## config.mk

```make
export PLATFORM = asap7
export DESIGN_NAME = bsmm_operand_loader_flat
export DESIGN_NICKNAME = d
export VERILOG_FILES = /design/src/rtl/bsmm_pkg.sv /design/src/rtl/bsmm_operand_loader_if.sv /design/src/rtl/bsmm_busy_timer.sv /design/src/rtl/bsmm_operand_loader.sv /design/src/flat_wrapper.sv
export SDC_FILE = /design/constraint.sdc
export NUM_CORES = 1
export LEC_CHECK = 0
export ABC_AREA = 1
export ABC_CLOCK_PERIOD_IN_PS = 220
export BUFFER_PORTS_ARGS = -buffer_cell BUFx2_ASAP7_75t_R
export CORE_MARGIN = 1.5
export CORE_UTILIZATION = 45
export CORNER = BC
export CTS_CLUSTER_SIZE = 20
export DETAILED_ROUTE_END_ITERATION = 8
export PLACE_DENSITY = 0.68
export RECOVER_POWER = 50
export SLEW_MARGIN = 15
export SYNTH_ARGS = -nofsm -noshare
export SYNTH_HDL_FRONTEND = slang
export SYNTH_SLANG_ARGS = --single-unit
```

## constraint.sdc

```tcl
# times in ps, capacitances in fF
create_clock -name clk -period 220 [get_ports clk]
set_input_delay 22 -clock clk [delete_from_list [all_inputs] [get_ports clk]]
set_output_delay 22 -clock clk [all_outputs]
set_load 2 [all_outputs]
```

## src/rtl/bsmm_pkg.sv

```systemverilog
// rtl/bsmm_pkg.sv - shared constants and vector type for the bit-serial multiplier path
package bsmm_pkg;

   localparam int BSMM_N_VALUES       = 10;
   localparam int BSMM_WIDTH          = 32;
   // Matches the multiplier latency so the frozen window covers the whole computation
   localparam int BSMM_COMPUTE_CYCLES = 40;

   typedef logic [BSMM_N_VALUES-1:0][BSMM_WIDTH-1:0] bsmm_vec_t;

endpackage

```

## src/rtl/bsmm_operand_loader_if.sv

```systemverilog
// rtl/bsmm_operand_loader_if.sv - operand word stream with valid/ready handshake
interface bsmm_operand_loader_if
   import bsmm_pkg::*;
#(
   parameter int WIDTH = BSMM_WIDTH
);

   logic             valid;
   logic             ready;
   logic [WIDTH-1:0] data;
   logic             last;

   modport master (output valid, output data, output last, input ready);
   modport slave  (input valid, input data, input last, output ready);

endinterface

```

## src/rtl/bsmm_busy_timer.sv

```systemverilog
// rtl/bsmm_busy_timer.sv - compute window counter producing busy, done and a free flag
module bsmm_busy_timer
   import bsmm_pkg::*;
#(
   parameter int COMPUTE_CYCLES = BSMM_COMPUTE_CYCLES
)(
   input  logic clk,
   input  logic rst,
   input  logic load,
   output logic busy,
   output logic done,
   output logic free
);

   localparam int CNT_W = $clog2(COMPUTE_CYCLES + 1);

   logic [CNT_W-1:0] cnt;

   assign busy = (cnt != '0);
   // The window ending on this edge counts as free so a waiting vector launches without a bubble
   assign free = (cnt <= CNT_W'(1));

   // Load on launch, otherwise count down; done marks every window that runs to its last cycle
   always_ff @(posedge clk or negedge rst) begin
      if (!rst) begin
         cnt  <= '0;
         done <= 1'b0;
      end else begin
         done <= (cnt == CNT_W'(1));
         if (load) begin
            cnt <= CNT_W'(COMPUTE_CYCLES);
         end else if (cnt != '0) begin
            cnt <= cnt - 1'b1;
         end
      end
   end

endmodule

```

## src/rtl/bsmm_operand_loader.sv

```systemverilog
// rtl/bsmm_operand_loader.sv - assembles operand words into a vector and launches the multiplier
module bsmm_operand_loader
   import bsmm_pkg::*;
#(
   parameter int N_VALUES       = BSMM_N_VALUES,
   parameter int WIDTH          = BSMM_WIDTH,
   parameter int COMPUTE_CYCLES = BSMM_COMPUTE_CYCLES
)(
   input  logic                              clk,
   input  logic                              rst,
   bsmm_operand_loader_if.slave              operand,
   output logic [N_VALUES-1:0][WIDTH-1:0]    values,
   output logic                              start,
   output logic                              busy,
   output logic                              done
);

   localparam int IDX_W = $clog2(N_VALUES);

   logic [N_VALUES-1:0][WIDTH-1:0] fill_buf;
   logic [IDX_W-1:0]               wr_idx;
   logic                           buf_full;
   logic                           accept;
   logic                           launch;
   logic                           window_free;

   assign operand.ready = !buf_full;
   assign accept        = operand.valid && !buf_full;
   assign launch        = buf_full && window_free;

   bsmm_busy_timer #(
      .COMPUTE_CYCLES (COMPUTE_CYCLES)
   ) u_timer (
      .clk  (clk),
      .rst  (rst),
      .load (launch),
      .busy (busy),
      .done (done),
      .free (window_free)
   );

   // Fill the buffer word by word; on launch hand it to values and start an empty fill
   always_ff @(posedge clk or negedge rst) begin
      if (!rst) begin
         fill_buf <= '0;
         wr_idx   <= '0;
         buf_full <= 1'b0;
         values   <= '0;
         start    <= 1'b0;
      end else begin
         start <= 1'b0;
         if (launch) begin
            values   <= fill_buf;
            start    <= 1'b1;
            fill_buf <= '0;
            buf_full <= 1'b0;
            wr_idx   <= '0;
         end else if (accept) begin
            fill_buf[wr_idx] <= operand.data;
            wr_idx           <= wr_idx + 1'b1;
            if (operand.last || (wr_idx == IDX_W'(N_VALUES - 1))) begin
               buf_full <= 1'b1;
            end
         end
      end
   end

endmodule

```

## src/flat_wrapper.sv

```systemverilog
// flat-port wrapper written by rule: the top's interface ports become plain ports
module bsmm_operand_loader_flat import bsmm_pkg::*;
#(
   parameter int N_VALUES       = BSMM_N_VALUES,
   parameter int WIDTH          = BSMM_WIDTH,
   parameter int COMPUTE_CYCLES = BSMM_COMPUTE_CYCLES
)
  (clk, rst, values, start, busy, done, operand_valid, operand_data, operand_last, operand_ready);
  bsmm_operand_loader_if #(.WIDTH(WIDTH)) operand_i ();
  input  logic clk;
  input  logic rst;
  output logic [N_VALUES-1:0][WIDTH-1:0] values;
  output logic start;
  output logic busy;
  output logic done;
  input wire logic [$bits(operand_i.valid)-1:0] operand_valid;
  input wire logic [$bits(operand_i.data)-1:0] operand_data;
  input wire logic [$bits(operand_i.last)-1:0] operand_last;
  output wire logic [$bits(operand_i.ready)-1:0] operand_ready;
  assign operand_i.valid = operand_valid;
  assign operand_i.data = operand_data;
  assign operand_i.last = operand_last;
  assign operand_ready = operand_i.ready;
  bsmm_operand_loader #(.N_VALUES(N_VALUES), .WIDTH(WIDTH), .COMPUTE_CYCLES(COMPUTE_CYCLES)) u_core (.clk(clk), .rst(rst), .operand(operand_i), .values(values), .start(start), .busy(busy), .done(done));
endmodule
```

## asap7_excerpts/config.mk

```make
# Excerpt of asap7/config.mk
# The design's config.mk overrides what is set with ?=.
export DONT_USE_CELLS          = *x1p*_ASAP7* *xp*_ASAP7*
export DONT_USE_CELLS          += SDF* ICG*
export IO_PLACER_H             ?= M4
export IO_PLACER_V             ?= M5
export PLACE_DENSITY ?= 0.60
export MIN_ROUTING_LAYER       ?= M2
export MIN_CLK_ROUTING_LAYER   ?= M4
export MAX_ROUTING_LAYER       ?= M7
```

## asap7_excerpts/tech.lef

```lef
# Excerpt of asap7/lef/asap7_tech_1x_201209.lef
LAYER M1
  TYPE ROUTING ;
  DIRECTION VERTICAL ;
  PITCH 0.036 ;
  WIDTH 0.018 ;
END M1
LAYER M2
  TYPE ROUTING ;
  DIRECTION HORIZONTAL ;
  WIDTH 0.018 ;
  PITCH 0.045 0.036 ;
END M2
LAYER M3
  TYPE ROUTING ;
  DIRECTION VERTICAL ;
  PITCH 0.036 ;
  WIDTH 0.018 ;
END M3
LAYER M4
  TYPE ROUTING ;
  DIRECTION HORIZONTAL ;
  PITCH 0.048 ;
  WIDTH 0.024 ;
END M4
LAYER M5
  TYPE ROUTING ;
  DIRECTION VERTICAL ;
  PITCH 0.048 ;
  WIDTH 0.024 ;
END M5
LAYER M6
  TYPE ROUTING ;
  DIRECTION HORIZONTAL ;
  PITCH 0.064 ;
  WIDTH 0.032 ;
END M6
LAYER M7
  TYPE ROUTING ;
  DIRECTION VERTICAL ;
  PITCH 0.064 ;
  WIDTH 0.032 ;
  TYPE ROUTING ;
  DIRECTION VERTICAL ;
END M7
# Excerpt of asap7/lef/asap7sc7p5t_28_R_1x_220121a.lef
SITE asap7sc7p5t
  CLASS CORE ;
  SIZE 0.054 BY 0.270 ;
END asap7sc7p5t
```

## asap7_excerpts/setRC.tcl

```tcl
# Excerpt of asap7/setRC.tcl
# kohm/um and fF/um, for estimates until the routed wires are extracted.
set_layer_rc -layer M2 -resistance 4.62311E-02 -capacitance 1.84542E-01
set_layer_rc -layer M3 -resistance 3.63251E-02 -capacitance 1.53955E-01
set_layer_rc -layer M4 -resistance 2.03083E-02 -capacitance 1.89434E-01
set_layer_rc -layer M5 -resistance 1.93005E-02 -capacitance 1.71593E-01
set_layer_rc -layer M6 -resistance 1.18619E-02 -capacitance 1.76146E-01
set_layer_rc -layer M7 -resistance 1.25311E-02 -capacitance 1.47030E-01
set_wire_rc -signal -resistance 3.23151E-02 -capacitance 1.73323E-01
set_wire_rc -clock -resistance 5.13971E-02 -capacitance 1.44549E-01
```

## asap7_excerpts/cells.lib

```liberty
/* An excerpt, not the whole library; the values are those that the flow read. It holds, for a
   selection of cell families, the type with the most total area after synthesis of run 1. Some
   cells of the worst setup path after layout of run 1 are included. Delay tables are given for some
   arcs of that path, cut to the rows and columns near its slews and loads. Of an arc's conditions,
   only those that set its delay on the path are kept. The other tables are samples, cut to their
   first index points. Units and nominal conditions, the same in each file, are given once.
   Everything else is left out. */
/* asap7/lib/NLDM/asap7sc7p5t_INVBUF_RVT_FF_nldm_220122.lib.gz */
library (asap7sc7p5t_INVBUF_RVT_FF_nldm_211120) {
  delay_model : table_lookup;
  capacitive_load_unit (1,ff);
  leakage_power_unit : "1pW";
  time_unit : "1ps";
  voltage_unit : "1V";
  nom_temperature : 0;
  nom_voltage : 0.77;
  operating_conditions (PVT_0P77V_0C) {
    process : 1;
    temperature : 0;
    voltage : 0.77;
  }
  lu_table_template (delay_template_7x7_x1) {
    variable_1 : input_net_transition;
    variable_2 : total_output_net_capacitance;
  }
  cell (BUFx12f_ASAP7_75t_R) {
    area : 0.26244;
    pin (Y) {
      direction : output;
      function : "A";
      timing () {
        related_pin : "A";
        timing_sense : positive_unate;
        timing_type : combinational;
        cell_rise (delay_template_7x7_x1) {
          index_1 ("5, 10, 20, 40, 80");
          index_2 ("23.04, 46.08");
          values ( \
            "16.8438, 22.693", \
            "18.3575, 24.2125", \
            "20.8807, 26.7487", \
            "24.3763, 30.2871", \
            "28.9187, 34.8112" \
          );
        }
      }
    }
    pin (A) {
      direction : input;
      capacitance : 2.60175;
      rise_capacitance : 2.60175;
      fall_capacitance : 2.59691;
    }
  }
  cell (BUFx3_ASAP7_75t_R) {
    area : 0.08748;
    pin (Y) {
      direction : output;
      function : "A";
      timing () {
        related_pin : "A";
        timing_sense : positive_unate;
        timing_type : combinational;
        cell_rise (delay_template_7x7_x1) {
          index_1 ("10, 20, 40");
          index_2 ("1.44, 2.88");
          values ( \
            "13.1278, 14.7776", \
            "15.8255, 17.495", \
            "19.397, 21.1285" \
          );
        }
      }
    }
    pin (A) {
      direction : input;
      capacitance : 0.693513;
      rise_capacitance : 0.693366;
      fall_capacitance : 0.693513;
    }
  }
  cell (INVx1_ASAP7_75t_R) {
    area : 0.04374;
    leakage_power () {
      value : 32.6162;
    }
    pin (Y) {
      direction : output;
      function : "!A";
    }
    pin (A) {
      direction : input;
      capacitance : 0.683716;
      rise_capacitance : 0.683678;
      fall_capacitance : 0.683716;
    }
  }
}
/* asap7/lib/NLDM/asap7sc7p5t_OA_RVT_FF_nldm_211120.lib.gz */
library (asap7sc7p5t_OA_RVT_FF_nldm_211120) {
  lu_table_template (delay_template_7x7_x1) {
    variable_1 : input_net_transition;
    variable_2 : total_output_net_capacitance;
  }
  cell (OAI21x1_ASAP7_75t_R) {
    area : 0.11664;
    leakage_power () {
      value : 91.5746;
    }
    pin (Y) {
      direction : output;
      function : "(!A1 * !A2) + (!B)";
      timing () {
        related_pin : "B";
        timing_sense : negative_unate;
        timing_type : combinational;
        when : "(!A1 * A2)";
        cell_rise (delay_template_7x7_x1) {
          index_1 ("5, 10, 20");
          index_2 ("0.72, 1.44, 2.88");
          values ( \
            "4.5153, 5.54415, 7.57303", \
            "5.77036, 7.0775, 9.24196", \
            "7.50921, 9.28714, 12.1151" \
          );
        }
      }
    }
    pin (A1) {
      direction : input;
      capacitance : 1.23921;
      rise_capacitance : 1.23921;
      fall_capacitance : 1.22492;
    }
    pin (A2) {
      direction : input;
      capacitance : 1.07892;
      rise_capacitance : 1.07761;
      fall_capacitance : 1.07892;
    }
    pin (B) {
      direction : input;
      capacitance : 1.37889;
      rise_capacitance : 1.37827;
      fall_capacitance : 1.37889;
    }
  }
}
/* asap7/lib/NLDM/asap7sc7p5t_SIMPLE_RVT_FF_nldm_211120.lib.gz */
library (asap7sc7p5t_SIMPLE_RVT_FF_nldm_250407) {
  lu_table_template (delay_template_7x7) {
    variable_1 : input_net_transition;
    variable_2 : total_output_net_capacitance;
  }
  cell (NAND2x1_ASAP7_75t_R) {
    area : 0.08748;
    cell_leakage_power : 73.0228;
    leakage_power () {
      value : 73.0228;
    }
    pin (Y) {
      direction : output;
      function : "(!A) + (!B)";
    }
    pin (A) {
      direction : input;
      capacitance : 1.07898;
      rise_capacitance : 1.07898;
      fall_capacitance : 1.04531;
    }
    pin (B) {
      direction : input;
      capacitance : 1.08055;
      rise_capacitance : 1.07894;
      fall_capacitance : 1.08055;
    }
  }
  cell (NAND2x2_ASAP7_75t_R) {
    area : 0.1458;
    pin (Y) {
      direction : output;
      function : "(!A) + (!B)";
      timing () {
        related_pin : "B";
        timing_sense : negative_unate;
        timing_type : combinational;
        cell_rise (delay_template_7x7) {
          index_1 ("5, 10");
          index_2 ("2.88, 5.76");
          values ( \
            "8.44249, 12.4331", \
            "10.0419, 14.0515" \
          );
        }
      }
    }
    pin (A) {
      direction : input;
      capacitance : 2.09909;
      rise_capacitance : 2.09909;
      fall_capacitance : 2.03619;
    }
    pin (B) {
      direction : input;
      capacitance : 2.22176;
      rise_capacitance : 2.21795;
      fall_capacitance : 2.22176;
    }
  }
  cell (NOR2x2_ASAP7_75t_R) {
    area : 0.1458;
    pin (Y) {
      direction : output;
      function : "(!A * !B)";
      timing () {
        related_pin : "B";
        timing_sense : negative_unate;
        timing_type : combinational;
        cell_fall (delay_template_7x7) {
          index_1 ("10, 20, 40");
          index_2 ("2.88, 5.76");
          values ( \
            "9.18673, 12.7118", \
            "11.553, 15.7468", \
            "14.6501, 20.1329" \
          );
        }
      }
    }
    pin (A) {
      direction : input;
      capacitance : 2.10831;
      rise_capacitance : 2.03878;
      fall_capacitance : 2.10831;
    }
    pin (B) {
      direction : input;
      capacitance : 2.22658;
      rise_capacitance : 2.22658;
      fall_capacitance : 2.22236;
    }
  }
}
/* asap7/lib/NLDM/asap7sc7p5t_SEQ_RVT_FF_nldm_220123.lib */
library (asap7sc7p5t_SEQ_RVT_FF_nldm_220123) {
  lu_table_template (delay_template_7x7) {
    variable_1 : input_net_transition;
    variable_2 : total_output_net_capacitance;
  }
  power_lut_template (passive_power_template_7x1) {
    variable_1 : input_transition_time;
  }
  cell (DFFASRHQNx1_ASAP7_75t_R) {
    area : 0.37908;
    leakage_power () {
      value : 190.671;
    }
    pin (QN) {
      direction : output;
      function : "IQN";
      timing () {
        related_pin : "CLK";
        timing_sense : non_unate;
        timing_type : rising_edge;
        cell_fall (delay_template_7x7) {
          index_1 ("10, 20");
          index_2 ("2.88, 5.76");
          values ( \
            "48.2945, 57.9249", \
            "51.0991, 60.73" \
          );
        }
      }
    }
    pin (CLK) {
      direction : input;
      capacitance : 0.503152;
      rise_capacitance : 0.503152;
      fall_capacitance : 0.502958;
      internal_power () {
        when : "(!D * !RESETN * !SETN * !QN)";
        rise_power (passive_power_template_7x1) {
          index_1 ("5, 10");
          values ( \
            "0.3345, 0.32966" \
          );
        }
      }
    }
    pin (D) {
      direction : input;
      capacitance : 0.623429;
      rise_capacitance : 0.623429;
      fall_capacitance : 0.620511;
    }
    pin (RESETN) {
      direction : input;
      capacitance : 0.802909;
      rise_capacitance : 0.802909;
      fall_capacitance : 0.800303;
    }
    pin (SETN) {
      direction : input;
      capacitance : 1.16446;
      rise_capacitance : 1.16211;
      fall_capacitance : 1.16446;
    }
    ff (IQN,IQNN) {
      clear : "!SETN";
      clocked_on : "CLK";
      next_state : "!D";
      preset : "!RESETN";
    }
  }
}
```

Word-level counts from Yosys, hierarchy flattened
Cells that the tools add are included.
{"block": "word_totals", "input_bits": 36, "reg_bits": 653, "output_inout_bits": 324}
{"block": "classes", "addsub": 2, "n_lt_le_gt_ge": 3, "n_eq_ne": 2, "mux": 13, "reduce_logical": 10}
{"cell": "$mux 320", "count": 2}
{"cell": "$bwmux 320", "count": 1}
{"cell": "$demux 32 s4", "count": 1}
{"cell": "$mux 32", "count": 1}
{"cell": "$mux 6", "count": 2}
{"cell": "$mux 4", "count": 2}
{"cell": "$eq 6x1->1 const B", "count": 1}
{"cell": "$le 6x1->1 const B", "count": 1}
{"cell": "$reduce_bool 2->1", "count": 3}
{"cell": "$reduce_bool 6->1", "count": 1}
{"cell": "$sub 6x1->6 const B", "count": 1}
{"cell": "$lt 4x5->1 const B", "count": 1}
{"cell": "$add 4x1->4 const B", "count": 1}
{"cell": "$eq 4x4->1 const B", "count": 1}
{"cell": "$ge 4x1->1 const B", "count": 1}
{"cell": "$mux 1", "count": 4}
{"cell": "$logic_and 1x1->1", "count": 3}
{"cell": "$reduce_and 2->1", "count": 1}
{"cell": "$logic_not 1->1", "count": 1}
{"cell": "$logic_or 1x1->1", "count": 1}

Depth between registers and ports, before layout
Gate-level depths: netlist of run 1.
{"block": "logic_depth", "word_depth": 7, "mapped_depth": 7, "mapped_depth_nobuf": 6}

Hierarchy
Synthesis of run 1 repeated with hierarchy kept, for this count alone.
{"block": "unflattened", "hier_cells": 3098, "area_unflattened_um2": 469.738}
{"mod": "bsmm_operand_loader", "area_per_inst_um2": 463.892, "cells_each": 3058, "instances": 1}
{"mod": "bsmm_busy_timer", "area_per_inst_um2": 5.847, "cells_each": 40, "instances": 1}

Worst setup path before layout of run 1
OpenSTA, ideal clock, no wires.
{"block": "synth_path", "path_type": "flip-flop to flip-flop", "startpoint": "register u_core.buf_full", "endpoint": "register u_core.fill_buf[65] (netlist name)", "stages_incl_launch_ff": 8, "path_slack_ps": 11.9, "period_less_slack_ps": 208.1, "t_required_ps": 204.7, "setup_time_ps": 15.3, "arrival_time_ps": 192.8, "cell_sequence": "DFFASRHQNx1 NAND2x1 BUFx2 NOR2x1 NAND2x1 NAND2x1 BUFx2 OAI21x1"}
{"block": "synth_between", "elab_chain_len": 3, "elab_cells_between_ends": 5, "classes_between": "1 x mux; 4 x reduce/logical"}
{"item": "start: declaration", "line": "bsmm_operand_loader.sv:22", "source": "logic buf_full;"}
{"item": "start signal: assignment", "line": "bsmm_operand_loader.sv:47", "source": "buf_full <= 1'b0;"}
{"item": "start signal: assignment", "line": "bsmm_operand_loader.sv:56", "source": "buf_full <= 1'b0;"}
{"item": "start signal: assignment", "line": "bsmm_operand_loader.sv:62", "source": "buf_full <= 1'b1;"}
{"item": "$logic_not 1->1", "line": "bsmm_operand_loader.sv:28", "source": "assign accept = operand.valid && !buf_full;"}
{"item": "$logic_and 1x1->1", "line": "bsmm_operand_loader.sv:28"}
{"item": "$reduce_bool 2->1 (no source line)"}
{"item": "end signal: indexed assignment", "line": "bsmm_operand_loader.sv:59", "source": "fill_buf[wr_idx] <= operand.data;"}
{"item": "end: declaration", "line": "bsmm_operand_loader.sv:20", "source": "logic [N_VALUES-1:0][WIDTH-1:0] fill_buf;"}
Several ways; a longest one is shown, not always the timed one.
A chain may end at the register's enable or synchronous reset.

Worst setup path after layout of run 1
{"block": "layout_path", "startpoint": "register u_core.u_timer.cnt[2]", "endpoint": "register u_core.values[304] (netlist name)"}
{"block": "layout_between", "elab_chain_len": 2}
{"item": "start: declaration", "line": "bsmm_busy_timer.sv:17", "source": "logic [CNT_W-1:0] cnt;"}
{"item": "start signal: assignment", "line": "bsmm_busy_timer.sv:31", "source": "cnt <= CNT_W'(COMPUTE_CYCLES);"}
{"item": "start signal: assignment", "line": "bsmm_busy_timer.sv:33", "source": "cnt <= cnt - 1'b1;"}
{"item": "$le 6x1->1", "line": "bsmm_busy_timer.sv:21", "source": "assign free = (cnt <= CNT_W'(1));"}
{"item": "$logic_and 1x1->1", "line": "bsmm_operand_loader.sv:29", "source": "assign launch = buf_full && window_free;"}
{"item": "end signal: assignment", "line": "bsmm_operand_loader.sv:53", "source": "values <= fill_buf;"}
{"item": "end: declaration", "line": "bsmm_operand_loader.sv:12", "source": "output logic [N_VALUES-1:0][WIDTH-1:0] values,"}
Every way passes these cells.

Use of the excerpt's cells after synthesis of run 1
{"cell_type": "DFFASRHQNx1", "count": 653, "total_area_um2": 247.539}
{"cell_type": "OAI21x1", "count": 644, "total_area_um2": 75.116}
{"cell_type": "NAND2x1", "count": 664, "total_area_um2": 58.087}
{"cell_type": "INVx1", "count": 367, "total_area_um2": 16.053}
{"cell_type": "BUFx3", "count": 56, "total_area_um2": 4.899}
{"cell_type": "NAND2x2", "count": 2, "total_area_um2": 0.292}
{"cell_type": "NOR2x2", "count": 1, "total_area_um2": 0.146}
{"cell_type": "types not in the excerpt (13)", "count": 195, "total_area_um2": 17.656}
{"cell_type": "all cells", "count": 2582, "total_area_um2": 419.787}

Worst setup path after layout of run 1, arc by arc
Loads are pin plus wire capacitance. Wire resistance can move a delay away from a plain table lookup.
{"block": "layout_path_start", "path_type": "flip-flop to flip-flop", "launch_clk_at_ps": 72.2}
{"cell_type": "DFFASRHQNx1", "pins": "CLK -> QN", "edge_in_out": "rise -> fall", "input_wire_delay_ps": 0.0, "input_transition_ps": 12.6, "fanout": 2, "load_cap_fF": 2.97, "cell_delay_ps": 49.2, "t_out_ps": 121.4}
{"cell_type": "NAND2x2", "pins": "A -> Y", "edge_in_out": "fall -> rise", "input_wire_delay_ps": 0.3, "input_transition_ps": 27.7, "fanout": 3, "load_cap_fF": 4.52, "cell_delay_ps": 19.0, "t_out_ps": 140.7}
{"cell_type": "NOR2x2", "pins": "B -> Y", "edge_in_out": "rise -> fall", "input_wire_delay_ps": 0.3, "input_transition_ps": 22.7, "fanout": 2, "load_cap_fF": 2.91, "cell_delay_ps": 11.9, "t_out_ps": 152.9}
{"cell_type": "BUFx6f", "pins": "A -> Y", "edge_in_out": "fall -> fall", "input_wire_delay_ps": 0.3, "input_transition_ps": 14.4, "fanout": 2, "load_cap_fF": 3.65, "cell_delay_ps": 15.1, "t_out_ps": 168.2}
{"cell_type": "NAND2x2", "pins": "B -> Y", "edge_in_out": "fall -> rise", "input_wire_delay_ps": 0.2, "input_transition_ps": 6.8, "fanout": 4, "load_cap_fF": 4.60, "cell_delay_ps": 11.1, "t_out_ps": 179.6}
{"cell_type": "BUFx3", "pins": "A -> Y", "edge_in_out": "rise -> rise", "input_wire_delay_ps": 0.3, "input_transition_ps": 23.1, "fanout": 1, "load_cap_fF": 2.77, "cell_delay_ps": 17.8, "t_out_ps": 197.7}
{"cell_type": "BUFx12f", "pins": "A -> Y", "edge_in_out": "rise -> rise", "input_wire_delay_ps": 0.2, "input_transition_ps": 9.4, "fanout": 17, "load_cap_fF": 27.32, "cell_delay_ps": 13.1, "t_out_ps": 211.1}
{"cell_type": "BUFx12f", "pins": "A -> Y", "edge_in_out": "rise -> rise", "input_wire_delay_ps": 12.4, "input_transition_ps": 44.1, "fanout": 35, "load_cap_fF": 41.45, "cell_delay_ps": 22.5, "t_out_ps": 246.0}
{"cell_type": "NAND2x1", "pins": "B -> Y", "edge_in_out": "rise -> fall", "input_wire_delay_ps": 17.6, "input_transition_ps": 61.0, "fanout": 1, "load_cap_fF": 1.43, "cell_delay_ps": 13.4, "t_out_ps": 277.1}
{"cell_type": "OAI21x1", "pins": "B -> Y", "edge_in_out": "fall -> rise", "input_wire_delay_ps": 0.1, "input_transition_ps": 19.0, "fanout": 1, "load_cap_fF": 1.13, "cell_delay_ps": 8.3, "t_out_ps": 285.5}
{"block": "layout_path_end", "arrival_time_ps": 285.6, "t_required_ps": 276.7, "path_slack_ps": -8.9}

==> results of run 1 <==
-- report_power, final --
| group | switching (mW) | leakage (nW) | internal, mW |
|---|---|---|---|
| logic | 3.96 | 171 | 2.43 |
| clock network | 1.53 | 12.6 | 1.60 |
| registers | 0.923 | 66.4 | 5.17 |
-- sequential cells by signal, indices dropped and copies added (netlist names) --
signal,cells
u_core.start,1
u_core.u_timer.cnt,6
u_core.values,320
u_core.buf_full,1
u_core.u_timer.done,1
u_core.fill_buf,320
u_core.wr_idx,4
-- tightest hold or removal path: cells and delay by family --
kind	cells	cell delay, ps
AO/OA/AOI/OAI	2	13
buffers and inverters	4	45
AND/OR/NAND/NOR	1	9
-- area by class of cell --
| type | count | area share |
|---|---|---|
| tap | 281 | 0.01587 |
| multi-input combinational | 1388 | 0.2802 |
| tie | 653 | 0.05532 |
| timing repair buffer | 636 | 0.1136 |
| clock buffer | 41 | 0.02406 |
| inverter | 369 | 0.03134 |
| sequential | 653 | 0.4794 |
| clock inverter | 1 | 0.0001977 |
-- final timing paths --
kind                       cells past startpoint                  start  slack, ps             endpoint
setup / recovery                               9  u_core.u_timer.cnt[2]         -9   u_core.values[304]
hold / removal                                 7       operand_data[15]          2  u_core.fill_buf[15]
setup reg to reg                               9  u_core.u_timer.cnt[2]         -9   u_core.values[304]
hold reg to reg                                1   u_core.fill_buf[110]         34   u_core.values[110]
max in group asynchronous                      4                    rst         73   u_core.values[174]
min in group asynchronous                      4                    rst         31    u_core.values[44]
-- kinds of logic (layout without fill, tap and decap cells) --
family | count (synthesis) | in the layout
AND/OR/NAND/NOR | 702 | 702
AO/OA/AOI/OAI | 684 | 684
flip-flops | 653 | 653
buffers and inverters | 540 | 1047
XOR/XNOR | 2 | 2
other | 1 | 653
-- routing by layer --
metal | share of wire | vias to the layer above | GRT usage | wire length, um
M5 | 0.024 | 0 | 0.01569 | 254
M7 | 0 | - | 0 | 0
M1 | - | 9569 | - | -
M3 | 0.48 | 1990 | 0.2107 | 5088
M6 | 0 | 0 | 0 | 0
M2 | 0.38 | 16286 | 0.2777 | 3958
M4 | 0.12 | 270 | 0.02821 | 1248
-- layout by cell type, fill, tap and decap left out, types with 2 or more instances in the layout --
cell type,count
DFFASRHQNx1,653
TIEHIx1,653
OAI21x1,644
NAND2x1,630
BUFx2,426
INVx1,366
BUFx3,109
BUFx6f,57
BUFx16f,41
NAND2x2,36
AOI21x1,34
BUFx12f,16
NOR2x1,15
BUFx4f,13
NOR3x1,9
NAND3x1,7
BUFx8,5
AO21x1,4
BUFx10,4
AND3x1,3
INVx2,3
BUFx4,3
BUFx24,3
OA21x2,2
XOR2x2,2
-- cells in the mapped netlist --
| master | count |
|---|---|
| AND2x2 | 1 |
| AND3x1 | 3 |
| AO21x1 | 4 |
| AOI21x1 | 34 |
| BUFx2 | 114 |
| BUFx3 | 56 |
| BUFx4f | 1 |
| DFFASRHQNx1 | 653 |
| INVx1 | 367 |
| INVx2 | 2 |
| NAND2x1 | 664 |
| NAND2x2 | 2 |
| NAND3x1 | 7 |
| NOR2x1 | 15 |
| NOR2x2 | 1 |
| NOR3x1 | 9 |
| OA21x2 | 2 |
| OAI21x1 | 644 |
| TIEHIx1 | 1 |
| XOR2x2 | 2 |
-- timing repair --
action / CTS / global route
hold endpoints to repair: 463 / 0
gates resized for setup: 15 / 157
hold buffers: 50 / 0
setup endpoints to repair: 1 / 411
cloned: 2 / 23
setup buffers: 4 / 34
pin swaps: 2 / 4
-- stage by stage --
stage	instances	area, um2
after detailed placement	3869	488.0
after CTS	3967	505.5
after global placement	3869	488.0
after floorplan	3234	448.3
final	4022	516.4
after global routing	4022	516.4
==> key figures, run 1 <==
Run status
  – Status: finished, violations left
  – Failing checks: setup timing

Critical path
  – Worst path max stage delay: 49 ps
  – CP Launch Type: flip-flop
  – Crit Path Category: reg2reg
  – CP arrival: approximately 290 ps
  – Crit Path Max Fanout: 35
  – Crit path required time: between 200 and 300 ps
  – CP top delay family: buffers and inverters
  – Critical path buffers and inverters: 4
  – Critical path endpoint category: flip-flop
  – Worst-path cell chain: NAND2x2, NOR2x2, BUFx6f, NAND2x2, BUFx3, BUFx12f, BUFx12f, NAND2x1, OAI21x1
  – Slowest CP cell: DFFASRHQNx1

STA
  – TNS Setup: -250.5 ps
  – Final setup violation count: between 90 and 100
  – Fin. max-slew vios: 0
  – Fin Clk Skew: 8.022 ps
  – Final hold vios: 0
  – Tcrit/Tclk final: 1.040
  – F_max: 4369 MHz
  – Final worst setup slack: -8.867 ps
  – Period minus WS final: 228.9 ps
  – WHS: ~1.8 ps
  – Worst-Margin Slew: between 200 and 300 ps
  – RSZ-0062 raised after global routing: yes
  – Rel. slew slack: 0.1383

Clock tree
  – CTS Root Buffer Type: BUFx8
  – Worst-path clk slew: 19 ps
  – H-tree depth: 2
  – CTS tree: done
  – Clock sink count: 653
  – Deepest clock path buffer count: 3
  – Worst-Skew Late Latency: 72 ps
  – CTS buffer count: 38

Cells and area
  – Layout Utilization: 0.5597
  – Share of cells above drive strength 1: 0.1933
  – Multi-input gate area: ~140 um2
  – Reg area: 247.5 um2
  – FILL cells: 4757
  – Diodes inserted: 0
  – Synthesis-to-layout area growth: 23.00%
  – Nets: 3775

Synthesis
  – Area share of fa/ha/maj cells after synthesis: 0
  – Post-synthesis sequential area ratio: 0.5897
  – Average size of a mapped cell: 0.1626 um2
  – Main combinational cell family by area after synthesis: compound AO/OA/AOI/OAI gates
  – Synth warnings: 1
  – Ranking of synthesized cells by area: DFFASRHQNx1, OAI21x1, NAND2x1
  – Synth Instances: 2582
  – Simple-gate portion of the synthesized area: 0.1495
  – Xor-xnor portion of the synthesized cell area: 0.0007641
  – Compound-Gate Fraction of Synth Area: 0.1897
  – Post-Syn Area: 419.8 um2
  – Post-synth top area cell: DFFASRHQNx1
  – Synth top area share: 0.5897
  – Netlist cell types: 20
  – #FFs+latches synth: roughly 650

Run
  – Max_cap viols: 0

Die
  – Initial Utilization: 0.4550
  – Die H: 33.54 um
  – I/O Pins: 360
  – Placeable Area: 922.6 um2
  – Die area: 1125 um2
  – Die span in x: 33.54 um
  – Rows: 112

Drt
  – Iter 0 DRT Violations: 668
  – Routed WL per cell: 2.623 um
  – Vias post-DR: 28115
  – Drt via density: 6.990
  – Detailed-route DRC error count: 0
  – Post-Route WL: 10.55 mm
  – Antenna-violating nets left: 0
  – Drt first pass iters: 4

Global route
  – Global route total overflow: 0
  – Largest net degree at the start of global routing: 76
  – Vias in the first global route: 23529
  – First-pass GRT wire length: between 10 and 15 mm
  – GR Util All Layers: 0.1079

Min path
  – Worst hold path class: in2reg

Pwr
  – Leakage Power: 250.3 nW
  – Overall power: around 16 mW
  – Power Density: about 30000 nW/um2
  – Peak VDD IR: 9.383 mV

Placement
  – Hpwl dp: 7.644 mm
  – Placer Congestion: 0.5686
  – I/O Buffers: 359
  – DP Worst Slack: 10.52 ps
(Power assumes the default switching activity.)
==> run 2: changes to the inputs <==
Settings changed: CORE_UTILIZATION 45 to 50, CTS_CLUSTER_SIZE 20 to 28, PLACE_DENSITY 0.68 to 0.73.
==> key figures, run 2 (synthesis results as in run 1) <==
Drt
  – M4 WL post-DR: 1.506 mm
  – Drt via density: 6.995
  – Iter 0 DRT Violations: roughly 700
  – Vias post-DR: 28191
  – Detailed-route DRC error count: 0
  – Post-Route WL: 10.35 mm
  – WL M3: 4.948 mm
  – M2 wire length: 3.677 mm
  – Drt first pass iters: 4
  – Antenna-violating nets left: 0
  – Routed WL per cell: approximately 2.6 um

Clock tree
  – CTS Root Buffer Type: BUFx8
  – CTS buffer count: 36
  – Deepest clock path buffer count: 3
  – CTS tree: done
  – Clock sink count: 653
  – Worst-Skew Late Latency: 71 ps
  – Worst-path clk slew: 17 ps
  – H-tree depth: 2

Placement
  – Placed Instance Area: 486.7 um2
  – I/O Buffers: 359
  – Hpwl dp: 7.103 mm
  – Placer Congestion: 0.5632
  – DP Worst Slack: 4.251 ps

STA
  – Rel. slew slack: 0.1002
  – Fin. max-slew vios: 0
  – Final setup violation count: 90
  – Worst-Margin Slew: 287.9 ps
  – Final hold vios: 0
  – Final worst setup slack: -48.21 ps
  – F_max: 3728 MHz
  – RSZ-0062 raised after global routing: yes
  – Period minus WS final: 268.2 ps
  – Tcrit/Tclk final: 1.219
  – Fin Clk Skew: 6.231 ps

Die
  – Placeable Area: around 830 um2
  – I/O Pins: 360
  – Die area: slightly above 1000 um2
  – Rows: between 100 and 150
  – Die H: 31.98 um
  – Initial Utilization: 0.5068
  – Die span in x: 31.98 um

Pwr
  – Power Density: 30690 nW/um2
  – Leakage Power: 259.8 nW
  – Overall power: 16.03 mW
  – Peak VDD IR: ~9.9 mV

Critical path
  – CP Launch Type: flip-flop
  – CP top delay family: simple AND/OR/NAND/NOR gates
  – Worst path max stage delay: 45 ps
  – Crit Path Max Fanout: 73
  – Worst-path cell chain: NAND2x1, NOR2x2, BUFx6f, NAND2x2, BUFx24, NAND2x1, OAI21x1
  – Crit path required time: 277 ps
  – Crit Path Category: reg2reg
  – Slowest CP cell: DFFASRHQNx1
  – Critical path endpoint category: flip-flop
  – Most frequent CP cell: NAND2x1
  – Critical path buffers and inverters: 2
  – CP arrival: 325 ps

Global route
  – Vias in the first global route: 23785
  – Largest net degree at the start of global routing: 82
  – Global route total overflow: 0
  – GR Util All Layers: 0.1163
  – First-pass GRT wire length: 14.92 mm

Run status
  – Status: finished, violations left
  – Failing checks: setup timing

Cells and area
  – Reg area: about 250 um2
  – Nets: 3776
  – FILL cells: approximately 4200
  – Multi-input gate area: around 150 um2
  – Synthesis-to-layout area growth: 24.41%
  – Commonest cells after routing, fill and taps aside: DFFASRHQNx1, TIEHIx1, OAI21x1
  – Diodes inserted: 0
  – Share of cells above drive strength 1: 0.2003
  – Largest regs: u_core.fill_buf x320, u_core.values x320, u_core.u_timer.cnt x6
  – Final Instance Area: 522.2 um2

Run
  – Max_cap viols: 0

Min path
  – Worst hold path class: in2reg
-- run 2: changes by cell type in the layout (fill, tap and decap cells not counted), sizes merged --
cell     previous run  this run
CKINVDC             0         2
NAND2             666       667
INV               370       374
BUF               677       693
-- run 2: power by group --
| group | switching [mW] | total (mW) | internal [mW] | leakage (nW) |
|---|---|---|---|---|
| registers | 0.879 | 6.05 | 5.17 | 66.4 |
| logic | 4.06 | 6.62 | 2.56 | 179 |
| clock network | 1.57 | 3.36 | 1.79 | 14.2 |
| total | 6.51 | 16.0 | 9.52 | 260 |
-- run 2: worst reg2reg max path, stage by stage, from the launching register on --
cell and delay [ps]:
DFFASRHQNx1 45, NAND2x1 13, NOR2x2 11, BUFx6f 14
NAND2x2 13, BUFx24 26, NAND2x1 120, OAI21x1 13
-- run 2: path summary, 6_finish.rpt --
path	slack (ps)	end	startpoint	depth (start not counted)
max	-48	u_core.values[264]	u_core.u_timer.cnt[5]	7
min	5	u_core.fill_buf[300]	operand_data[12]	7
max reg2reg	-48	u_core.values[264]	u_core.u_timer.cnt[5]	7
min reg2reg	33	u_core.values[92]	u_core.fill_buf[92]	1
max in group asynchronous	72	u_core.values[140]	rst	4
min in group asynchronous	27	u_core.values[19]	rst	4
-- run 2: cell type report --
class / count / area share
clock buffer: 55 / 0.02683
clock inverter: 7 / 0.002038
inverter: 369 / 0.03099
multi-input combinational: 1389 / 0.2782
sequential: 653 / 0.4740
tap: 266 / 0.01485
tie: 653 / 0.05469
timing repair buffer: 638 / 0.1184
-- run 2: what timing repair did --
| action | 4_1_cts | 5_1_grt |
|---|---|---|
| gates cloned | 1 | 31 |
| setup endpoints to repair | 1 | 464 |
| pin swaps | 4 | 9 |
| setup buffers | 6 | 43 |
| hold buffers | 47 | 0 |
| resized for setup | 8 | 213 |
| hold endpoints to repair | 605 | 0 |
-- run 2: metal layers --
layer	global-route usage	part of all wire	vias to the layer above
M6	0	0	0
M7	0	0	-
M3	0.2225	0.48	2163
M1	-	-	9594
M4	0.03283	0.15	241
M5	0.01669	0.021	0
M2	0.3026	0.36	16193
-- run 2: per-stage QoR --
stage	setup TNS [ps]	hold WS (ps)	std cells	util
after floorplan	0	5.097	3234	-
after global placement	0	27.57	3841	0.5875
after detailed placement	0	27.13	3841	0.5875
after CTS	-30.29	0.1998	3957	0.6110
after global routing	-2429	3.806	4030	0.6304
final	-1250	5.007	4030	0.6304
==> run 3: changes to the inputs <==
Settings changed: ABC_CLOCK_PERIOD_IN_PS 220 to 230, PLACE_DENSITY 0.73 to 0.76.
Clock period 220 ps to 230 ps, I/O delays scaled along.
==> key figures, run 3 (synthesis results as in run 1) <==
STA
  – Rel. slew slack: 0.3337
  – Final setup violation count: 22
  – Fin. max-slew vios: 0
  – Worst-Margin Slew: 213.2 ps
  – Final worst setup slack: -17.62 ps
  – F_max: 4038 MHz
  – TNS Setup: -239.6 ps
  – Tcrit/Tclk final: 1.077
  – Final hold vios: 0
  – Period minus WS final: ~250 ps
  – Fin Clk Skew: ~7 ps
  – RSZ-0062 raised after global routing: yes

Global route
  – GR Util All Layers: 0.1150
  – Global route total overflow: 0
  – Vias in the first global route: between 20000 and 25000
  – First-pass GRT wire length: 14.72 mm
  – Largest net degree at the start of global routing: between 60 and 70

Die
  – Rows: 106
  – Initial Utilization: 0.5068
  – Die area: just over 1000 um2
  – Placeable Area: just over 800 um2
  – Die H: ~32 um
  – I/O Pins: 360
  – Die span in x: 31.98 um

Drt
  – Drt via density: 6.933
  – WL M3: 4.949 mm
  – Routed WL per cell: ~2.5 um
  – Drt first pass iters: 4
  – Iter 0 DRT Violations: 741
  – M2 wire length: 3.402 mm
  – Detailed-route DRC error count: 0
  – M4 WL post-DR: 1.341 mm
  – Post-Route WL: 9.981 mm
  – Vias post-DR: 27352
  – Antenna-violating nets left: 0

Critical path
  – CP Launch Type: flip-flop
  – Register-to-register setup slack: -18 ps
  – Crit path required time: 289 ps
  – CP arrival: just over 300 ps
  – Crit Path Max Fanout: 68
  – Critical path endpoint category: flip-flop
  – Reg2reg end: u_core.values[92]
  – Worst reg2reg path depth: 6
  – Worst R2R Start: u_core.buf_full
  – Crit Path Category: reg2reg

Clock tree
  – CTS Root Buffer Type: BUFx8
  – Worst-path clk slew: around 14 ps
  – Worst-Skew Late Latency: 70 ps
  – H-tree depth: 2
  – CTS buffer count: 35
  – CTS tree: done
  – Deepest clock path buffer count: 3
  – Clock sink count: 653

Cells and area
  – Final Instance Area: slightly above 500 um2
  – Multi-input gate area: 142.8 um2
  – Commonest cells after routing, fill and taps aside: NAND2x1, DFFASRHQNx1, TIEHIx1
  – Nets: 3692
  – Most common cell after layout, fill and taps aside: NAND2x1
  – Diodes inserted: 0
  – Reg area: 247.5 um2
  – FILL cells: 4221
  – Largest regs: u_core.fill_buf x320, u_core.values x320, u_core.u_timer.cnt x6
  – Synthesis-to-layout area growth: 20.00%
  – Share of cells above drive strength 1: 0.1707

Pwr
  – Overall power: 14.62 mW
  – Power Density: 29030 nW/um2
  – Leakage Power: 228.9 nW
  – Peak VDD IR: 9.879 mV

Min path
  – Hold Path Depth: 7
  – Worst Min Path Start: operand_data[20]
  – Hold EP: u_core.fill_buf[308]
  – Worst hold path class: in2reg

Run status
  – Failing checks: setup timing
  – Status: finished, violations left

Placement
  – Placer Congestion: 0.5676
  – I/O Buffers: 359
  – Placed Instance Area: 487.1 um2
  – Hpwl dp: 7.122 mm

Run
  – Max_cap viols: 0
run 3: critical path, stage by stage (launching register included):
cell and delay [ps]:
DFFASRHQNx1 52, NOR2x1 21, NAND2x2 14, BUFx6f 20
BUFx24 25, NAND2x1 34, OAI21x1 12
run 3: cell type report:
class / instances / area share
timing repair buffer: 556 / 0.09184
clock inverter: 9 / 0.002055
tie: 653 / 0.05670
inverter: 369 / 0.03213
sequential: 653 / 0.4914
clock buffer: 51 / 0.02703
multi-input combinational: 1388 / 0.2834
tap: 266 / 0.01540
run 3: timing repair:
action | 4_1_cts | 5_1_grt
hold buffers | 42 | 0
endpoints found under the setup margin | 1 | 4
gates resized for setup | 3 | 1
pin swaps | 1 | 1
hold endpoints to repair | 350 | 0
setup buffers | 5 | 1
run 3: how the worst max path moves through the flow:
stage	start	to	cells after the start
3_3_place_gp	u_core.u_timer.cnt[2]	u_core.values[110]	8
6_report	u_core.buf_full	u_core.values[92]	6
5_1_grt	u_core.u_timer.cnt[3]	u_core.values[92]	7
4_1_cts	u_core.u_timer.cnt[1]	busy	5
2_1_floorplan	u_core.buf_full	u_core.fill_buf[65]	7
3_5_place_dp	u_core.u_timer.cnt[2]	u_core.values[199]	8
run 3: per-stage QoR:
step / setup WS [ps] / instances / hold slack, ps / util
after floorplan: 21.91 / 3234 / 6.097 / -
after global placement: 17.95 / 3837 / 30.02 / 0.5880
after detailed placement: 15.64 / 3837 / 30.69 / 0.5880
after CTS: 0.9332 / 3944 / 0.04081 / 0.6100
after global routing: -0.2396 / 3945 / 1.265 / 0.6081
final: -17.62 / 3945 / 3.871 / 0.6081
run 3: routing by layer:
metal	global-route usage	part of all wire	up-vias
M1	-	-	9424
M2	0.2774	0.34	15666
M3	0.2318	0.50	1987
M4	0.03592	0.13	275
M5	0.02050	0.029	0
M6	0	0	0
M7	0	0	-
run 3: power breakdown:
group	leakage (nW)	switching, mW	internal [mW]
registers	66.4	0.853	4.94
logic	149	3.67	1.97
clock network	14.0	1.50	1.68
